$ cat src/rtl/sync_fifo_pkg.sv
// Shared definitions for the synchronous FIFO: depth and pointer-width
// helpers plus the per-cycle operation encoding used for count updates.
package sync_fifo_pkg;

  // Number of entries addressed by an ADDR_WIDTH-bit index.
  function automatic int fifo_depth(input int addr_width);
    return 1 << addr_width;
  endfunction

  // Pointers carry one extra wrap bit above the memory index.
  function automatic int ptr_width(input int addr_width);
    return addr_width + 1;
  endfunction

  // What the FIFO actually does this cycle: {write accepted, read accepted}.
  typedef enum logic [1:0] {
    OP_IDLE = 2'b00,
    OP_RD   = 2'b01,
    OP_WR   = 2'b10,
    OP_RW   = 2'b11
  } fifo_op_e;

endpackage

$ cat src/rtl/sync_fifo_chk.sv
// Elaboration-time sanity check on the almost-full / almost-empty levels.
module sync_fifo_chk #(
  parameter int ADDR_WIDTH = 3,
  parameter int AF_LEVEL   = 6,
  parameter int AE_LEVEL   = 1
) ();

  if ((AF_LEVEL < 1) || (AF_LEVEL > (1 << ADDR_WIDTH))) begin : g_af_bad
    $error("sync_fifo: AF_LEVEL=%0d outside 1..DEPTH", AF_LEVEL);
  end

  if ((AE_LEVEL < 0) || (AE_LEVEL > ((1 << ADDR_WIDTH) - 1))) begin : g_ae_bad
    $error("sync_fifo: AE_LEVEL=%0d outside 0..DEPTH-1", AE_LEVEL);
  end

endmodule

$ cat src/rtl/sync_fifo_ram.sv
// FIFO storage: one write port and one registered read port on a single clock.
// The storage array itself is not reset; only the read register is.
module sync_fifo_ram
  import sync_fifo_pkg::*;
#(
  parameter int DATA_WIDTH = 4,
  parameter int ADDR_WIDTH = 3
) (
  input  logic                  clk,
  input  logic                  rst_n,
  input  logic                  we,
  input  logic [ADDR_WIDTH-1:0] waddr,
  input  logic [DATA_WIDTH-1:0] wdata,
  input  logic                  re,
  input  logic [ADDR_WIDTH-1:0] raddr,
  output logic [DATA_WIDTH-1:0] rdata
);

  localparam int DEPTH = fifo_depth(ADDR_WIDTH);

  logic [DATA_WIDTH-1:0] mem_r [DEPTH];
  logic [DATA_WIDTH-1:0] rdata_r;

  // Store the incoming word; a same-slot read this cycle still sees old data.
  always_ff @(posedge clk) begin
    if (we) begin
      mem_r[waddr] <= wdata;
    end
  end

  // Registered read port; holds its value when no read is performed.
  always_ff @(posedge clk or negedge rst_n) begin
    if (!rst_n) begin
      rdata_r <= {DATA_WIDTH{1'b0}};
    end else if (re) begin
      rdata_r <= mem_r[raddr];
    end
  end

  assign rdata = rdata_r;

endmodule

$ cat src/rtl/sync_fifo.sv
// Single-clock FIFO: pointers, registered occupancy count, level flags,
// sticky error flags and synchronous flush around sync_fifo_ram.
module sync_fifo
  import sync_fifo_pkg::*;
#(
  parameter int DATA_WIDTH = 4,
  parameter int ADDR_WIDTH = 3,
  parameter int AF_LEVEL   = 6,
  parameter int AE_LEVEL   = 1
) (
  input  logic                  clk,
  input  logic                  rst_n,
  input  logic                  flush,
  input  logic                  wr_en,
  input  logic [DATA_WIDTH-1:0] wdata,
  input  logic                  rd_en,
  output logic [DATA_WIDTH-1:0] rdata,
  output logic                  rvalid,
  output logic                  full,
  output logic                  empty,
  output logic                  almost_full,
  output logic                  almost_empty,
  output logic [ADDR_WIDTH:0]   count,
  output logic                  overflow,
  output logic                  underflow
);

  localparam int            PW      = ptr_width(ADDR_WIDTH);
  localparam logic [PW-1:0] DEPTH_C = PW'(fifo_depth(ADDR_WIDTH));
  localparam logic [PW-1:0] AF_C    = PW'(AF_LEVEL);
  localparam logic [PW-1:0] AE_C    = PW'(AE_LEVEL);
  localparam logic [PW-1:0] ONE_C   = {{ADDR_WIDTH{1'b0}}, 1'b1};

  logic [PW-1:0] wptr_r, rptr_r, count_r, count_nx_s;
  logic          rvalid_r, overflow_r, underflow_r;
  logic          full_s, empty_s, rd_acc_s, wr_acc_s, rd_do_s, wr_do_s;
  fifo_op_e      op_s;

  sync_fifo_chk #(
    .ADDR_WIDTH (ADDR_WIDTH),
    .AF_LEVEL   (AF_LEVEL),
    .AE_LEVEL   (AE_LEVEL)
  ) u_chk ();

  // Flags come straight from the count register so they track it same-cycle.
  assign full_s       = (count_r == DEPTH_C);
  assign empty_s      = (count_r == {PW{1'b0}});
  assign full         = full_s;
  assign empty        = empty_s;
  assign almost_full  = (count_r >= AF_C);
  assign almost_empty = (count_r <= AE_C);
  assign count        = count_r;
  assign rvalid       = rvalid_r;
  assign overflow     = overflow_r;
  assign underflow    = underflow_r;

  // A full FIFO still takes a write when a read frees a slot in the same cycle;
  // an empty FIFO never forwards a same-cycle write to the reader.
  assign rd_acc_s = rd_en & ~empty_s;
  assign wr_acc_s = wr_en & (~full_s | rd_acc_s);
  // Flush suppresses any memory access in its cycle.
  assign rd_do_s  = rd_acc_s & ~flush;
  assign wr_do_s  = wr_acc_s & ~flush;
  assign op_s     = fifo_op_e'({wr_do_s, rd_do_s});

  // Next occupancy: push and pop in one cycle leave it unchanged.
  always_comb begin
    count_nx_s = count_r;
    case (op_s)
      OP_WR:   count_nx_s = count_r + ONE_C;
      OP_RD:   count_nx_s = count_r - ONE_C;
      OP_RW:   count_nx_s = count_r;
      OP_IDLE: count_nx_s = count_r;
      default: count_nx_s = count_r;
    endcase
  end

  // Pointer, count, read-valid and sticky error state.
  always_ff @(posedge clk or negedge rst_n) begin
    if (!rst_n) begin
      wptr_r      <= {PW{1'b0}};
      rptr_r      <= {PW{1'b0}};
      count_r     <= {PW{1'b0}};
      rvalid_r    <= 1'b0;
      overflow_r  <= 1'b0;
      underflow_r <= 1'b0;
    end else if (flush) begin
      wptr_r      <= {PW{1'b0}};
      rptr_r      <= {PW{1'b0}};
      count_r     <= {PW{1'b0}};
      rvalid_r    <= 1'b0;
      overflow_r  <= 1'b0;
      underflow_r <= 1'b0;
    end else begin
      if (wr_do_s) begin
        wptr_r <= wptr_r + ONE_C;
      end
      if (rd_do_s) begin
        rptr_r <= rptr_r + ONE_C;
      end
      count_r     <= count_nx_s;
      rvalid_r    <= rd_do_s;
      overflow_r  <= overflow_r  | (wr_en & ~wr_acc_s);
      underflow_r <= underflow_r | (rd_en & ~rd_acc_s);
    end
  end

  sync_fifo_ram #(
    .DATA_WIDTH (DATA_WIDTH),
    .ADDR_WIDTH (ADDR_WIDTH)
  ) u_ram (
    .clk   (clk),
    .rst_n (rst_n),
    .we    (wr_do_s),
    .waddr (wptr_r[ADDR_WIDTH-1:0]),
    .wdata (wdata),
    .re    (rd_do_s),
    .raddr (rptr_r[ADDR_WIDTH-1:0]),
    .rdata (rdata)
  );

endmodule

$ cat config.mk
export PLATFORM = asap7
export DESIGN_NAME = sync_fifo
export DESIGN_NICKNAME = d
export VERILOG_FILES = /design/src/rtl/sync_fifo_pkg.sv /design/src/rtl/sync_fifo_chk.sv /design/src/rtl/sync_fifo_ram.sv /design/src/rtl/sync_fifo.sv
export SDC_FILE = /design/constraint.sdc
export NUM_CORES = 1
export LEC_CHECK = 0
export ABC_AREA = 1
export BUFFER_PORTS_ARGS = -buffer_cell BUFx4_ASAP7_75t_R
export CAP_MARGIN = 15
export CORE_MARGIN = 1.2
export CORE_UTILIZATION = 60
export CORNER = TC
export CTS_BUF_LIST = BUFx4_ASAP7_75t_R BUFx8_ASAP7_75t_R BUFx16f_ASAP7_75t_R
export DETAILED_ROUTE_END_ITERATION = 7
export GPL_TIMING_DRIVEN = 1
export PLACE_DENSITY = 0.82
export REMOVE_ABC_BUFFERS = 1
export SLEW_MARGIN = 10
export SYNTH_ARGS = -nofsm -noshare
export SYNTH_HDL_FRONTEND = slang
export SYNTH_SLANG_ARGS = --single-unit
$ cat constraint.sdc
# times in ps, capacitances in fF
create_clock -name clk -period 310 [get_ports clk]
set_input_delay 93 -clock clk [delete_from_list [all_inputs] [get_ports clk]]
set_output_delay 93 -clock clk [all_outputs]
set_load 2 [all_outputs]
==> results.md <==
- Register area share after synthesis: 38.66%
- DRC violations left: 0
- CP required: 217 ps
- RSZ-0062 raised after global routing: true
- Fillers: 332
- IR drop worst, VDD: 3.830 mV
- Area Overhead vs Synth: 17.83%
- Die height: 10.65 um
- Seq cells post-synth: 49
- Core area: 63.85 um^2
- Tot GR Track Use: 8.227%
- Leak: 39.35 nW
- Placer Congestion: 0.5856
- DR iter-0 viols: 29
- # rows: 29
- CTS tree: done
- Vias in the first global route: 2643
- Num CTS Buffers: 5
- Grt ovf: 0
- Adder-Cell Fraction of Synth Area: 0%
- Compound-Gate Fraction of Synth Area: 27.44%
- Die W: 10.65 um
- DRT Wirelength: 749 um
- Minimum clock period: 314.5 ps
- Clock Skew: 3.676 ps
- Die Area: 113.4 um^2
- Largest net degree at the start of global routing: 20
- Fmax: 3179 MHz
- First-pass GRT wire length: 1.210 mm
- First-pass detailed-route iteration total: 3
- Status: complete, but fails checks
- Drt wl/cell: 1.706 um
- PwrDens: 18240 mW/mm^2
- Register area: 15.78 um^2
- Design area: 48.08 um^2
- Crit end category: output port
- Worst Path Arrival: 222 ps
- Root Driver: BUFx4
- Crit. Startpoint: count[0]
- Syn avg cell area: 0.1287 um^2
- Worst-Skew Late Latency: 59 ps
- Failing checks: negative setup slack
- Clk sinks: 49
- Endpoints failing setup: 1
- WS Path Type: reg -> out
- Final worst path period share: 101.5%
- Final core utilization: 75.31%
- Power, Total: 0.8770 mW
- CTS max path bufs: 2
- Hold Path Class: in -> async
- Most used DFF post-synth: DFFHQNx1
- Final Worst Setup Slack: -4.545 ps
- Fraction of layout cells with a size suffix above 1: 21.78%
- Synth Warn #: 1
- Top cells by area, synth: DFFHQNx1 (23%), DFFASRHQNx1 (16%), OAI21x1 (13%), AO21x1 (12%), NAND2x1 (7.1%)
- Post-synthesis simple-gate area fraction: 24.72%
- Buffers on Ports: 23
- Post-Syn Area: 40.81 um^2
- Worst-path clk slew: 29 ps
- FFs w/ async S/R, synth: 34.69%
- Max-slew violation count: 0
- Final net count: 389
- ANT nets after route: 0
- Unique masters post-synth: 26
- Footprint of the multi-input gates: 21.99 um^2
- Setup WS pre-CTS: 15.37 ps
- Least-Margin Pin Slew: 117.0 ps
- H-tree Lvls: 2
- Dpl cell area: 45.77 um^2
- Hold Fails Final Rpt: 0
- Initial Util: 63.92%
- Synth area leader: DFFHQNx1
- Synth top area share: 22.87%
- # IOs: 24
- Max Cap Violations: 0
- Synth Instances: 317
- Startpoint Class: flip-flop
- Number of diodes: 0
- Vias per Instance: 6.576
- Post-Route Setup TNS: -4.545 ps
- Routed vias: 2887
- Relative slew slack: 63.44%
- CP max FO: 4
- Reg2reg start: count[2]
- Post-synthesis xor/xnor area fraction: 1.572%
- DP HPWL: 554.3 um
- Largest family of logic cells by synthesized area: compound AO/OA/AOI/OAI gates
cells in the final DEF (no fill, tap or decap), drive strengths merged:
master	netlist	routed
AND2	4	4
DFFASRHQN	17	17
INV	46	49
AO32	1	1
XOR2	4	4
AOI21	4	4
OR3	10	10
AO21	57	57
OA21	2	2
NAND3	14	14
NAND2	40	40
OAI21	45	45
AOI211	1	1
AND3	9	9
NOR2	18	18
TIEHI	1	17
OR4	1	1
BUF	11	56
DFFHQN	32	32
worst max-delay path, cell delays in order (launching register included):
cell and delay [ps]:
DFFASRHQNx1 82, NAND2x2 31, NOR2x1 24, BUFx4f 24
through the flow:
stage / cells / hold WS (ps)
after floorplan: 322 / 59.86
after global placement: 416 / 61.68
after detailed placement: 416 / 62.05
after CTS: 434 / 32.41
after global routing: 439 / 31.27
final: 439 / 32.32
state kept, by name (all words and copies together), names as in the netlist:
signal	flops
u_ram.mem_r	32
count	4
u_ram.rdata	4
rptr_r	3
wptr_r	3
overflow	1
rvalid	1
underflow	1
worst paths after layout:
path / cells after the start / endpoint / slack, ps
min in group clk: 3 / u_ram.mem_r[7][2] / 61
worst min register to register: 3 / u_ram.mem_r[7][2] / 61
worst max register to register: 9 / u_ram.mem_r[1][1] / 13
max in group asynchronous: 1 / rptr_r[0] / 257
worst max-delay path: 3 / empty / -5
worst min-delay path: 1 / wptr_r[0] / 32
per-layer routing:
metal	up-vias	global-route usage [%]	wire length, um
M6	0	0	0
M7	-	0	0
M5	0	1.747	14
M2	1568	18.86	276
M4	18	2.044	75
M3	153	17.08	383
M1	1148	-	-
final cells by class:
class                           count  area share [%]
Sequential cell                    49           32.81
Tap cell                           58           3.517
Tie cell                           17           1.546
Inverter                           46           4.397
Timing Repair Buffer               51           10.40
Multi-Input combinational cell    210           45.72
Clock inverter                      3          0.5458
Clock buffer                        5           1.061
cells in the mapped netlist (2+ instances only):
cell and n:
DFFHQNx1 32, OAI21x1 45, NOR2x2 2, OA21x2 2
BUFx6f 2, OR3x1 10, NAND2x1 33, BUFx2 7
NAND2x2 7, DFFASRHQNx1 17, BUFx3 2, AOI21x1 4
INVx1 44, AND3x1 9, XOR2x2 4, NOR2x1 16
AO21x1 57, AND2x2 4, NAND3x1 13
power by group:
part           switching, mW  internal, mW
Combinational          0.243         0.222
Clock                 0.0649        0.0342
Sequential            0.0391         0.273
logic make-up (layout without fill, tap and decap cells):
group / count (synthesis) / after routing
XOR/XNOR: 4 / 4
AND/OR/NAND/NOR: 96 / 96
other: 1 / 17
flip-flops: 49 / 49
AO/OA/AOI/OAI: 110 / 110
buffers and inverters: 57 / 105
timing repair:
| item | 4_1_cts | 5_1_grt |
|---|---|---|
| setup buffers | 11 | 5 |
| endpoints found under the setup margin | 5 | 20 |
| pin swaps | 3 | 4 |
| hold buffers | 0 | 0 |
| resized for setup | 3 | 5 |
No activity file was read; power rests on OpenSTA's default activity.
